<file path="src/rtl/core_pipe_pkg.sv">
// Shared types and constants for core pipeline stage registers.
// Holds the NOP encoding, the default payload widths and the stage occupancy state type.
package core_pipe_pkg;

    localparam int unsigned DefInstrW = 32;
    localparam int unsigned DefPcW    = 32;

    // addi x0, x0, 0: a bubble decodes as a harmless NOP
    localparam logic [31:0] NopInstr = 32'h0000_0013;

    typedef enum logic [1:0] {
        StEmpty = 2'd0,
        StOne   = 2'd1,
        StTwo   = 2'd2
    } state_e;

endpackage

</file>
<file path="src/rtl/pipe_stage_reg_if.sv">
// Upstream/downstream valid-ready handshake of one pipeline stage register.
// The slave modport is the stage itself; the master modport is its environment.
interface pipe_stage_reg_if
    import core_pipe_pkg::*;
#(
    parameter int unsigned INSTR_W = DefInstrW,
    parameter int unsigned PC_W    = DefPcW
) ();

    logic               up_valid_i;
    logic               up_ready_o;
    logic [INSTR_W-1:0] up_instr_i;
    logic [PC_W-1:0]    up_pc_i;
    logic               dn_valid_o;
    logic               dn_ready_i;
    logic [INSTR_W-1:0] dn_instr_o;
    logic [PC_W-1:0]    dn_pc_o;

    modport slave (
        input  up_valid_i, up_instr_i, up_pc_i, dn_ready_i,
        output up_ready_o, dn_valid_o, dn_instr_o, dn_pc_o
    );

    modport master (
        output up_valid_i, up_instr_i, up_pc_i, dn_ready_i,
        input  up_ready_o, dn_valid_o, dn_instr_o, dn_pc_o
    );

endinterface

</file>
<file path="src/rtl/pipe_payload_reg.sv">
// Width-parametrised enable register with an asynchronous active-low reset
// whose reset value is supplied as an input.
module pipe_payload_reg #(
    parameter int unsigned Width = 64
) (
    input  logic             clk_i,
    input  logic             rsn_i,
    input  logic             en_i,
    input  logic [Width-1:0] d_i,
    input  logic [Width-1:0] rst_val_i,
    output logic [Width-1:0] q_o
);

    logic [Width-1:0] data_q;

    always_ff @(posedge clk_i or negedge rsn_i) begin
        if (!rsn_i) begin
            data_q <= rst_val_i;
        end else if (en_i) begin
            data_q <= d_i;
        end
    end

    assign q_o = data_q;

endmodule

</file>
<file path="src/rtl/pipe_stage_reg.sv">
// Pipeline register between two core stages with valid/ready handshake, flush and stall.
// SKID_EN adds a second entry so that up_ready_o depends only on registered state and stall.
module pipe_stage_reg
    import core_pipe_pkg::*;
#(
    parameter int unsigned        INSTR_W   = DefInstrW,
    parameter int unsigned        PC_W      = DefPcW,
    parameter bit                 SKID_EN   = 1'b1,
    parameter logic [INSTR_W-1:0] NOP_INSTR = INSTR_W'(NopInstr)
) (
    input  logic             clk_i,
    input  logic             rsn_i,
    input  logic             stall_i,
    input  logic             flush_i,
    pipe_stage_reg_if.slave  bus
);

    localparam int unsigned PayW = INSTR_W + PC_W;

    state_e            state_q, state_d;
    logic              rdy_q;
    logic              main_valid, skid_valid;
    logic              up_ready, acc, take;
    logic              main_load, skid_load, main_from_skid;
    logic [PayW-1:0]   up_pay, main_d, main_q, skid_q;

    assign main_valid = (state_q != StEmpty);
    assign skid_valid = (state_q == StTwo);

    // rdy_q keeps up_ready_o low throughout reset and for the release cycle
    if (SKID_EN) begin : g_skid_ready
        assign up_ready = rdy_q & ~skid_valid & ~stall_i;
    end else begin : g_pass_ready
        assign up_ready = rdy_q & (~main_valid | bus.dn_ready_i) & ~stall_i;
    end

    // Flush kills the payload offered in the same cycle as well as everything held
    assign acc  = bus.up_valid_i & up_ready & ~flush_i;
    assign take = main_valid & bus.dn_ready_i & ~stall_i & ~flush_i;

    always_comb begin
        state_d        = state_q;
        main_load      = 1'b0;
        skid_load      = 1'b0;
        main_from_skid = 1'b0;
        if (flush_i) begin
            state_d = StEmpty;
        end else begin
            unique case (state_q)
                StEmpty: begin
                    if (acc) begin
                        state_d   = StOne;
                        main_load = 1'b1;
                    end
                end
                StOne: begin
                    if (acc && take) begin
                        main_load = 1'b1;
                    end else if (acc) begin
                        state_d   = StTwo;
                        skid_load = 1'b1;
                    end else if (take) begin
                        state_d = StEmpty;
                    end
                end
                StTwo: begin
                    if (take) begin
                        state_d        = StOne;
                        main_load      = 1'b1;
                        main_from_skid = 1'b1;
                    end
                end
                default: state_d = StEmpty;
            endcase
        end
    end

    always_ff @(posedge clk_i or negedge rsn_i) begin
        if (!rsn_i) begin
            state_q <= StEmpty;
            rdy_q   <= 1'b0;
        end else begin
            state_q <= state_d;
            rdy_q   <= 1'b1;
        end
    end

    assign up_pay = {bus.up_instr_i, bus.up_pc_i};
    assign main_d = main_from_skid ? skid_q : up_pay;

    pipe_payload_reg #(
        .Width (PayW)
    ) u_main (
        .clk_i     (clk_i),
        .rsn_i     (rsn_i),
        .en_i      (main_load),
        .d_i       (main_d),
        .rst_val_i ({NOP_INSTR, {PC_W{1'b0}}}),
        .q_o       (main_q)
    );

    pipe_payload_reg #(
        .Width (PayW)
    ) u_skid (
        .clk_i     (clk_i),
        .rsn_i     (rsn_i),
        .en_i      (skid_load),
        .d_i       (up_pay),
        .rst_val_i ({PayW{1'b0}}),
        .q_o       (skid_q)
    );

    assign bus.up_ready_o = up_ready;
    assign bus.dn_valid_o = main_valid;
    assign bus.dn_instr_o = main_valid ? main_q[PayW-1:PC_W] : NOP_INSTR;
    assign bus.dn_pc_o    = main_q[PC_W-1:0];

    a_skid_implies_main: assert property (
        @(posedge clk_i) disable iff (!rsn_i) skid_valid |-> main_valid);

    if (!SKID_EN) begin : g_no_two
        a_never_two: assert property (
            @(posedge clk_i) disable iff (!rsn_i) state_q != StTwo);
    end

endmodule

</file>
<file path="src/flat_wrapper.sv">
// flat-port wrapper written by rule: the top's interface ports become plain ports
module pipe_stage_reg_flat import core_pipe_pkg::*;
#(
    parameter int unsigned        INSTR_W   = DefInstrW,
    parameter int unsigned        PC_W      = DefPcW,
    parameter bit                 SKID_EN   = 1'b1,
    parameter logic [INSTR_W-1:0] NOP_INSTR = INSTR_W'(NopInstr)
)
  (clk_i, rsn_i, stall_i, flush_i, bus_up_valid_i, bus_up_instr_i, bus_up_pc_i, bus_dn_ready_i, bus_up_ready_o, bus_dn_valid_o, bus_dn_instr_o, bus_dn_pc_o);
  pipe_stage_reg_if #(.INSTR_W(INSTR_W), .PC_W(PC_W)) bus_i ();
  input  logic clk_i;
  input  logic rsn_i;
  input  logic stall_i;
  input  logic flush_i;
  input wire logic [$bits(bus_i.up_valid_i)-1:0] bus_up_valid_i;
  input wire logic [$bits(bus_i.up_instr_i)-1:0] bus_up_instr_i;
  input wire logic [$bits(bus_i.up_pc_i)-1:0] bus_up_pc_i;
  input wire logic [$bits(bus_i.dn_ready_i)-1:0] bus_dn_ready_i;
  output wire logic [$bits(bus_i.up_ready_o)-1:0] bus_up_ready_o;
  output wire logic [$bits(bus_i.dn_valid_o)-1:0] bus_dn_valid_o;
  output wire logic [$bits(bus_i.dn_instr_o)-1:0] bus_dn_instr_o;
  output wire logic [$bits(bus_i.dn_pc_o)-1:0] bus_dn_pc_o;
  assign bus_i.up_valid_i = bus_up_valid_i;
  assign bus_i.up_instr_i = bus_up_instr_i;
  assign bus_i.up_pc_i = bus_up_pc_i;
  assign bus_i.dn_ready_i = bus_dn_ready_i;
  assign bus_up_ready_o = bus_i.up_ready_o;
  assign bus_dn_valid_o = bus_i.dn_valid_o;
  assign bus_dn_instr_o = bus_i.dn_instr_o;
  assign bus_dn_pc_o = bus_i.dn_pc_o;
  pipe_stage_reg #(.INSTR_W(INSTR_W), .PC_W(PC_W), .SKID_EN(SKID_EN), .NOP_INSTR(NOP_INSTR)) u_core (.clk_i(clk_i), .rsn_i(rsn_i), .stall_i(stall_i), .flush_i(flush_i), .bus(bus_i));
endmodule
</file>
<file path="config.mk">
export PLATFORM = asap7
export DESIGN_NAME = pipe_stage_reg_flat
export DESIGN_NICKNAME = d
export VERILOG_FILES = /design/src/rtl/core_pipe_pkg.sv /design/src/rtl/pipe_stage_reg_if.sv /design/src/rtl/pipe_payload_reg.sv /design/src/rtl/pipe_stage_reg.sv /design/src/flat_wrapper.sv
export SDC_FILE = /design/constraint.sdc
export NUM_CORES = 1
export LEC_CHECK = 0
export BUFFER_PORTS_ARGS = -buffer_cell BUFx2_ASAP7_75t_R
export CORE_MARGIN = 1
export CORE_UTILIZATION = 57
export CORNER = TC
export DETAILED_ROUTE_END_ITERATION = 16
export PLACE_DENSITY = 0.82
export SLEW_MARGIN = 25
export SYNTH_ARGS = -nofsm -noshare
export SYNTH_HDL_FRONTEND = slang
export SYNTH_SLANG_ARGS = --single-unit
</file>
<file path="constraint.sdc">
# times in ps, capacitances in fF
create_clock -name clk_i -period 390 [get_ports clk_i]
set_input_delay 39 -clock clk_i [delete_from_list [all_inputs] [get_ports clk_i]]
set_output_delay 39 -clock clk_i [all_outputs]
set_load 5 [all_outputs]
</file>
---- After elaboration in Yosys (flattened, before gate mapping) ----
Cells that the tools add are included.
storage, ports and cells
  register bits after elaboration ......... 131
  logic and storage cells ................. 43
cells by class
  equal/unequal tests ..................... 6
  muxes and demuxes ....................... 19
  bitwise logic cells ..................... 10
  reduce and logical (&&, ||, !) cells .... 4
operators by type and width
  kind                                                 number
  2-to-1 mux 64 bit                                    1
  2-to-1 mux 32 bit                                    1
  2-to-1 mux 2 bit                                     6
  2-to-1 mux 1 bit                                     9
  bitwise AND 1 bit                                    7
  != test 3 bit, second input constant                 2
  case mux 2 bit (3 select lines)                      1
  != test 4 x 2 -> 1 bit, second input constant        1
  AND reduction 4 bit                                  1
  != test 3 x 2 -> 1 bit, second input constant        1
  NOT 1 bit                                            3
  case mux 1 bit (3 select lines)                      1
  equality test 2 x 1 -> 1 bit, second input constant  1
  equality test 2 bit, second input constant           1
  logical NOT 2 bit                                    1
  nonzero test 2 bit                                   1
  logical AND 1 bit                                    1

---- Depth between registers and ports, before layout ----
Gate-level depths: netlist of run 1.
  depth after elaboration ................. 10
  mapped depth ............................ 8

---- Worst setup path after synthesis of run 1 ----
Ideal clock, no wire load.
  path kind ............................... reg-to-reg
  from .................................... reg u_core.state_q[1]
  to ...................................... reg u_core.u_main.data_q[10] (netlist: u_core.u_main.q_o[10])
  slack ................................... 100.3 ps
  buffers on the path ..................... 2
  stages on the path, launching flop included .. 8
  required time ........................... 364.2 ps
  library setup time ...................... 25.8 ps
  arrival time ............................ 263.9 ps
  cell sequence ........................... DFFASRHQNx1 > AND2x4 > INVx4 > AND3x2 > AOI221x1 > BUFx2 > BUFx2 > AOI21x1
on the way
  elaborated cells between the ends (all ways) .. 21
  classes of those cells .................. eq/ne: 2; mux: 8; bitwise: 8; reduce/logical: 3
RTL lines
  what                                                                        line                                        RTL
  start: declaration                                                          pipe_stage_reg.sv:20                        state_e state_q, state_d;
  start signal: assignment                                                    pipe_stage_reg.sv:80                        state_q <= StEmpty;
  start signal: assignment                                                    pipe_stage_reg.sv:83                        state_q <= state_d;
  nonzero test 2 bit (*)                                                      pipe_stage_reg.sv:27                        assign main_valid = (state_q != StEmpty);
  via bus_dn_valid_o                                                          flat_wrapper.sv:20                          output wire logic [$bits(bus_i.dn_valid_o)-1:0] bus_dn_valid_o;
  bitwise AND 1 bit (*) (3 in a row)                                          pipe_stage_reg.sv:39                        assign take = main_valid & bus.dn_ready_i & ~stall_i & ~flush_i;
  logical AND 1 bit / 2-to-1 mux 1 bit (equally long branches)                pipe_stage_reg.sv:57, pipe_stage_reg.sv:67
  2-to-1 mux 1 bit, on equally long branches                                  pipe_stage_reg.sv:57, pipe_stage_reg.sv:49
  case mux 1 bit (3 select lines) / 2-to-1 mux 1 bit (equally long branches)  pipe_stage_reg.sv:49, pipe_stage_reg.sv:46
  2-to-1 mux 1 bit / 2-to-1 mux 64 bit (equally long branches)                pipe_stage_reg.sv:46, pipe_stage_reg.sv:89
  end signal: assignment                                                      pipe_payload_reg.sv:18                      data_q <= rst_val_i;
  end signal: assignment                                                      pipe_payload_reg.sv:20                      data_q <= d_i;
  end: declaration                                                            pipe_payload_reg.sv:14                      logic [Width-1:0] data_q;
Mark *: on every way through the listed nets, which the timed path passes. The rest lies on a longest branch.
A chain may end at the register's enable or synchronous reset.

---- Worst setup path in the final report of run 1 ----
  from .................................... reg u_core.state_q[1]
  to ...................................... out bus_dn_instr_o[3]
on the way
  longest elaborated chain between the ends .. 2
ends and longest elaborated chain
  what                line                   RTL
  nonzero test 2 bit  pipe_stage_reg.sv:27
  2-to-1 mux 32 bit   pipe_stage_reg.sv:115  assign bus.dn_instr_o = main_valid ? main_q[PayW-1:PC_W] : NOP_INSTR;
  end: declaration    flat_wrapper.sv:21     output wire logic [$bits(bus_i.dn_instr_o)-1:0] bus_dn_instr_o;
No other way between the ends.

==> summary.md, run 1 <==
| Metric | Value |
|---|---|
| Post-route cell area | `123.0 µm²` |
| Die X | `14.91 µm` |
| Yosys warning count | `1` |
| Row count | `47` |
| Worst EP required | `351 ps` |
| Hold Startpoint | `bus_up_pc_i[10]` |
| Drt pass-1 iters | `4` |
| Post-CTS sizing | `0` |
| Initial core utilization | `0.5821` |
| Worst reg2reg path depth | `5` |
| # H-tree levels | `4` |
| Sequential area share after synthesis | `0.5231` |
| Max Cap Viol | `0` |
| WS Path Type | `flop to output port` |
| Slew @ Worst Pin | `190.5 ps` |
| Lkg Pwr | `89.90 nW` |
| Hold Crit Endpoint | `u_core.u_skid.q_o[10]` |
| Cell taking the most area after synthesis | `DFFASRHQNx1` |
| Synthesis-stage register bit count | `131` |
| Pwr/cell area | `10130 nW/µm²` |
| Dominant cells by area after synthesis | `DFFASRHQNx1, NOR2x1, AOI21x1, OA211x2, NAND2x1` |
| R2R Setup Slk | `47 ps` |
| First-pass GRT wire length | `3213 µm` |
| Root buf cell | `BUFx4` |
| Crit start category | `flop` |
| RSZ-0062 raised after global routing | `false` |
| Final Wtd Congestion | `0.6095` |
| Final worst slack | `26.17 ps` |
| Layout area overhead | `29.52%` |
| Grt total ovfl | `0` |
| Setup violations, final | `0` |
| Mapped Area | `94.93 µm²` |
| Post-Route WL | `1967 µm` |
| Avg Inst Size Synth | `0.1521 µm²` |
| Worst vdd ir | `3000 µV` |
| Share of cells above drive strength 1 | `0.3880` |
| Post-Place Setup Slack | `78.90 ps` |
| Antenna cells | `0` |
| Vias in the first global route | `6854` |
| # nets final | `1045` |
| Max Buffers Root-to-Sink | `2` |
| Hold Path Depth | `5` |
| Clk_skew | `4.796 ps` |
| Setup TNS | `0 ps` |
| I/O pin count | `136` |
| Clock-pin slew on the worst setup and hold paths | `14 ps` |
| Relative slew slack | `0.4048` |
| Antenna Nets Post-Route | `0` |
| CTS tree | `done` |
| Routed via count | `7093` |
| DRC violations left | `0` |
| Sink Count | `131` |
| Num CTS Buffers | `17` |
| Placed inst area | `108.2 µm²` |
| Final hold violations | `0` |
| Drt wl/cell | `1.820 µm` |
| Crit path time final | `363.8 ps` |
| FF-to-FF Start | `u_core.state_q[0]` |
| Half-perimeter wire length after placement | `1254 µm` |
| Worst Hold Class | `input pin to flop` |
| Worst Path Arrival | `325 ps` |
| Synth cell types | `22` |
| R2R Path End | `u_core.u_main.q_o[34]` |
| Post-synthesis cell count | `624` |
| Clock Latency Late Sink | `83 ps` |
| Core area | `163.1 µm²` |
| Max-slew violation count | `0` |
| Crit end category | `output port` |
| Period Utilization, post-route | `0.9329` |
| Max Fclk | `2749 MHz` |
| GRT Total Usage | `0.1093` |
| Vias per std cell | `6.562` |
| Crit Path Max Fanout | `28` |
| Yosys top cell area share | `0.5231` |
| Drt initial violations | `200` |
| DIE AREA | `222.2 µm²` |
| Outcome | `complete, no violations` |
| Largest net degree at the start of global routing | `79` |
| Chip height | `14.91 µm` |
| Port Buffer Count | `135` |
-- metrics by stage --
step | utilization | std cells | hold WS [ps] | power (mW)
floorplan | - | 755 | 12.33 | 0.7693
global placement | 0.6632 | 918 | 57.73 | 0.8156
detailed placement | 0.6632 | 918 | 58.23 | 0.8226
CTS | 0.7534 | 1080 | 0.09676 | 1.247
global route | 0.7539 | 1081 | 3.577 | 1.278
finish | 0.7539 | 1081 | 8.324 | 1.245
-- state kept, by name, summed over array words and instances (netlist names) --
| register | count |
|---|---|
| u_core.state_q | 2 |
| u_core.u_main.q_o | 64 |
| u_core.rdy_q | 1 |
| u_core.u_skid.q_o | 64 |
-- metal layers --
metal | wire (µm) | up-vias | share of wire | track usage
M7 | 0 | - | 0 | 0
M6 | 0 | 0 | 0 | 0
M5 | 92 | 0 | 0.047 | 0.04273
M4 | 246 | 92 | 0.13 | 0.03528
M3 | 997 | 565 | 0.51 | 0.2204
M2 | 631 | 3819 | 0.32 | 0.2400
M1 | - | 2617 | - | -
-- logic make-up after synthesis --
kind of cell	Yosys count	synth area share
other cells	1	0.0004608
flops	131	0.5231
compound gates	200	0.2264
buf+inv	117	0.08708
simple gates	175	0.1630
-- cells in the final DEF (no fill, tap or decap) --
cell,instances
BUFx3,6
NOR2x1,94
BUFx10,19
INVx3,6
AO221x1,1
TIEHIx1,132
BUFx6f,5
OR5x1,1
INVx1,39
OA211x2,64
OA21x2,6
AO21x1,64
DFFASRHQNx1,131
AND3x1,5
AOI21x1,64
AND2x4,1
NAND2x1,70
BUFx4,1
AOI221x1,1
AND3x2,1
BUFx8,5
AND5x1,2
INVx4,2
BUFx2,266
AND2x2,1
-- timing repair --
item | in CTS | in global routing
hold endpoints to repair | 145 | 8
setup buffers | 0 | 0
hold buffers | 131 | 1
-- report_power, final --
part | total (mW) | internal (mW) | switching (mW)
Combinational | 0.279 | 0.131 | 0.148
Clock | 0.406 | 0.249 | 0.157
Sequential | 0.560 | 0.491 | 0.0694
-- synth_stat cells, drive strengths merged --
master,instances
AOI221,1
DFFASRHQN,131
AO21,64
AND5,2
NAND2,70
BUF,77
AO221,1
INV,40
NOR2,94
TIEHI,1
AND3,6
OR5,1
OA211,64
OA21,6
AOI21,64
AND2,2
-- worst max-delay path, stage by stage (launching register included) --
cell and delay [ps]:
DFFASRHQNx1 78, AND2x4 33, BUFx3 61, NOR2x1 26, BUFx2 34
-- layout make-up --
type	count	area, µm²
Multi-Input combinational cell	375	36.96
Tap cell	94	2.741
Inverter	40	1.793
Tie cell	132	5.774
Clock buffer	24	4.651
Sequential cell	131	49.66
Fill cell	736	40.14
Timing Repair Buffer	278	20.85
Clock inverter	7	0.5249
-- worst max-delay path by stage --
stage                                 start               endpoint  slack, ps  depth (start not counted)
final                     u_core.state_q[1]      bus_dn_instr_o[3]         26                          4
after global routing      u_core.state_q[1]     bus_dn_instr_o[30]         12                          4
after CTS                 u_core.state_q[1]     bus_dn_instr_o[13]         27                          4
after detailed placement  u_core.state_q[1]  u_core.u_main.q_o[41]         79                          7
after global placement    u_core.state_q[0]  u_core.u_main.q_o[43]         83                          5
after floorplan           u_core.state_q[1]  u_core.u_main.q_o[10]        100                          7
No activity file was read; power rests on OpenSTA's default activity.
==> run 2, diff against run 1 <==
Settings changed: CORE_UTILIZATION 57 to 51, PLACE_DENSITY 0.82 to 0.78.
Clock period 390 ps to 314 ps, I/O delays scaled along.
==> run 2 against run 1 <==
  * Combinational power grew 26%
  * Design area increased by 1.8%
  * Register-to-register slack got worse by 40 ps
  * Clock power increased by 26%
  * Utilization is 7.3 points lower
  * Non-clock buffer count increased by 15
  * Sequential share of layout area down 0.71 points
  * First-iteration DRC count is 39% higher
  * Critical path depth up 2
  * Final cell count is 1.9% higher
  * Hold slack got worse by 2.0 ps
  * Clock skew increased by 0.23 ps
  * Critical endpoint is now u_core.u_skid.q_o[22]
==> summary.md, run 2 (synthesis results as in run 1) <==
| Metric | Value |
|---|---|
| R2R Setup Slk | `7 ps (-40 ps)` |
| Utilization after layout | `0.6813 (-0.07262)` |
| CP max-delay cell | `DFFASRHQNx1` |
| Outcome | `complete, no violations` |
| Antenna cells | `0 (unchanged)` |
| Crit path largest cell delay | `77 ps (about the same)` |
| Crit Path Max Fanout | `50 (+79%)` |
| Most common cell after layout, fill and taps aside | `BUFx2` |
| Worst Hold Class | `input pin to flop` |
| Drt wl/cell | `1.820 µm (about the same)` |
| Final Wtd Congestion | `0.5628 (-7.7%)` |
| Die X | `15.64 µm (+5.0%)` |
| Core area | `183.7 µm² (+13%)` |
| Share of cells above drive strength 1 | `0.3976 (+0.009558)` |
| Sink Count | `131 (unchanged)` |
| Initial core utilization | `0.5167 (-0.06532)` |
| Drt initial violations | `278 (+39%)` |
| Final hold violations | `0 (unchanged)` |
| Worst setup path end | `u_core.u_skid.q_o[22]` |
| Clock-pin slew on the worst setup and hold paths | `14 ps (about the same)` |
| Relative slew slack | `0.4473 (+0.04251)` |
| Crit path time final | `306.8 ps` |
| Half-perimeter wire length after placement | `1301 µm (+3.7%)` |
| Worst reg2reg path depth | `6 (+1)` |
| Root buf cell | `BUFx4` |
| Largest net degree at the start of global routing | `51 (-35%)` |
| DRC violations left | `0 (unchanged)` |
| Worst EP required | `388 ps (+37 ps)` |
| # H-tree levels | `4 (unchanged)` |
| Vias per std cell | `6.504 (-0.88%)` |
| Row count | `50 (+6.4%)` |
| Max Buffers Root-to-Sink | `2 (unchanged)` |
| GRT Total Usage | `0.1018 (-0.007494)` |
| Vias in the first global route | `6945 (+1.3%)` |
| FF-to-FF Start | `u_core.state_q[0]` |
| # nets final | `1060 (+1.4%)` |
| Max Fclk | `3260 MHz` |
| Post-route cell area | `125.2 µm² (+1.8%)` |
| R2R Path End | `u_core.u_skid.q_o[22]` |
| Routed via count | `7161 (+0.96%)` |
| Crit end category | `flop` |
| Post-Route WL | `2004 µm (+1.9%)` |
| CTS tree | `done` |
| First-pass GRT wire length | `3287 µm (+2.3%)` |
| Lkg Pwr | `94.90 nW (+5.6%)` |
| Post-Place Setup Slack | `13.67 ps (-65.24 ps)` |
| Layout Cells excl Fill | `1101 (+1.9%)` |
| Period Utilization, post-route | `0.9769` |
| CP Cell Sequence | `INVx2, AND5x1, OA21x2, BUFx8, NOR2x1, AO21x1` |
| Post-layout total power | `1.556 mW (+25%)` |
| Crit start category | `flop` |
| Post-Place Cells | `932 (+1.5%)` |
| Final worst slack | `7.247 ps (-18.92 ps)` |
| Most frequent cells in the layout | `BUFx2, TIEHIx1, DFFASRHQNx1, NOR2x1, NAND2x1` |
| I/O pin count | `136 (unchanged)` |
| Setup violations, final | `0 (unchanged)` |
| Slew @ Worst Pin | `176.9 ps (-13.60 ps)` |
| Worst Path Arrival | `381 ps (+56 ps)` |
| Worst setup startpoint | `u_core.state_q[0]` |
| Num CTS Buffers | `17 (unchanged)` |
| DIE AREA | `244.7 µm² (+10%)` |
| Chip height | `15.64 µm (+5.0%)` |
| Layout area overhead | `31.84%` |
| Max-slew violation count | `0 (unchanged)` |
| Clock Latency Late Sink | `82 ps (about the same)` |
| Worst vdd ir | `4339 µV (+45%)` |
| Placed inst area | `109.5 µm² (+1.2%)` |
| WS Path Type | `flop to flop` |
| Pwr/cell area | `12430 nW/µm² (+23%)` |
| Max Cap Viol | `0 (unchanged)` |
| Port Buffer Count | `135 (unchanged)` |
| Clk_skew | `5.024 ps (+0.2277 ps)` |
| Antenna Nets Post-Route | `0 (unchanged)` |
| Drt pass-1 iters | `6 (+2)` |
| Grt total ovfl | `0 (unchanged)` |
| Fill count | `878 (+19%)` |
run 2: where the power goes:
group | internal, mW | switching [mW]
sequential | 0.610 | 0.0861
combinational | 0.166 | 0.185
clock | 0.323 | 0.187
total | 1.10 | 0.457
run 2: worst max-delay path: cells and delay by family (launching register included):
family,cells,cell delay (ps)
AOI/OAI and AO/OA,2,60
buffers and inverters,2,63
and+or+nand+nor,2,71
DFF,1,77
run 2: final cells by class:
cell class              instances  area, µm²  share of cell area
well taps                     100      2.916             0.02330
flip-flops and latches        131      49.66              0.3968
clock inverters                 2     0.1458            0.001165
repair buffers                293      22.85              0.1825
tie cells                     132      5.774             0.04613
multi-input cells             375      36.96              0.2953
clock buffers                  28      5.045             0.04031
inverters                      40      1.808             0.01445
run 2: how the worst min path moves through the flow:
| stage | end | slack (ps) | startpoint | cells past startpoint |
|---|---|---|---|---|
| after detailed placement | u_core.u_main.q_o[26] | 58 | rsn_i | 1 |
| after global placement | u_core.u_main.q_o[0] | 58 | u_core.u_main.q_o[0] | 1 |
| after global routing | u_core.u_skid.q_o[29] | 1 | bus_up_pc_i[29] | 4 |
| after floorplan | u_core.u_main.q_o[32] | 5 | rsn_i | 0 |
| final | u_core.u_skid.q_o[39] | 6 | bus_up_instr_i[7] | 4 |
| after CTS | u_core.u_skid.q_o[29] | 3 | bus_up_pc_i[29] | 4 |
run 2: per-stage QoR:
step	hold slack, ps	setup TNS, ps
CTS	3.242	0
global placement	57.89	0
finish	6.323	0
global route	1.408	-0.8989
detailed placement	58.25	0
floorplan	4.732	0
run 2: what timing repair did:
action | CTS | global route
resized for setup | 2 | 16
pin swaps | 0 | 1
endpoints found under the hold margin | 172 | 0
hold buffers | 136 | 0
setup buffers | 0 | 3
setup endpoints to repair | 23 | 29
run 2: per-layer routing:
| metal | GRT usage | vias to the layer above | routed length, µm |
|---|---|---|---|
| M1 | - | 2646 | - |
| M2 | 0.2264 | 3903 | 687 |
| M3 | 0.2083 | 525 | 1011 |
| M4 | 0.03558 | 87 | 239 |
| M5 | 0.02946 | 0 | 66 |
| M6 | 0 | 0 | 0 |
| M7 | 0 | - | 0 |
==> run 3, diff against run 2 <==
Settings changed: CORE_MARGIN 1 to default, CORE_UTILIZATION 51 to default, PLACE_DENSITY 0.78 to default, SYNTH_HIERARCHICAL from default to 1, SYNTH_MINIMUM_KEEP_SIZE from default to 0.
==> run 3 against run 2 <==
  * The run now fails in synthesis
==> summary.md, run 3 <==
| Metric | Value |
|---|---|
| Failed at | `synthesis` |
| Most frequent cells after synthesis | `AND2x2, AO21x2, BUFx6f` |
| Synthesis-stage register bit count | `3 (-98%)` |
| Ys cells | `208` |
| Synth cell types | `23 (+4.5%)` |
| Outcome | `aborted with a tool error` |
| YS chip area | `20.70 µm²` |
| Main synth FF type | `DFFASRHQNx1` |
| Yosys warning count | `0 (-1)` |
| Stop Error | `ERROR: Found 128 problems in 'check -assert'.` |
| Sequential area share after synthesis | `0.05493 (-0.4682)` |
| Most common cell in the netlist | `AND2x2` |
| Dominant cells by area after synthesis | `AND2x2, AO21x2, BUFx6f, DFFASRHQNx1, AO21x1` |
| Cell taking the most area after synthesis | `AND2x2` |
| Asr flop ratio synth | `1.000 (unchanged)` |
| Yosys top cell area share | `0.3930 (-0.1302)` |
## run 3: cell types whose count changed after synthesis, sizes merged, moves of 3 or more
cell,delta
DFFASRHQN,-128
NOR2,-93
AND2,+91
NAND2,-68
AOI21,-63
OA211,-63
BUF,-58
INV,-33
AND3,-6
OA21,-6
AO21,+4
OR3,+3
## run 3: cell families after synthesis
group	count (synthesis)	share of synthesized area
DFF	3	0.05493
buffers and inverters	26	0.1331
AOI/OAI and AO/OA	71	0.3479
and+or+nand+nor	106	0.4599
other	2	0.004225
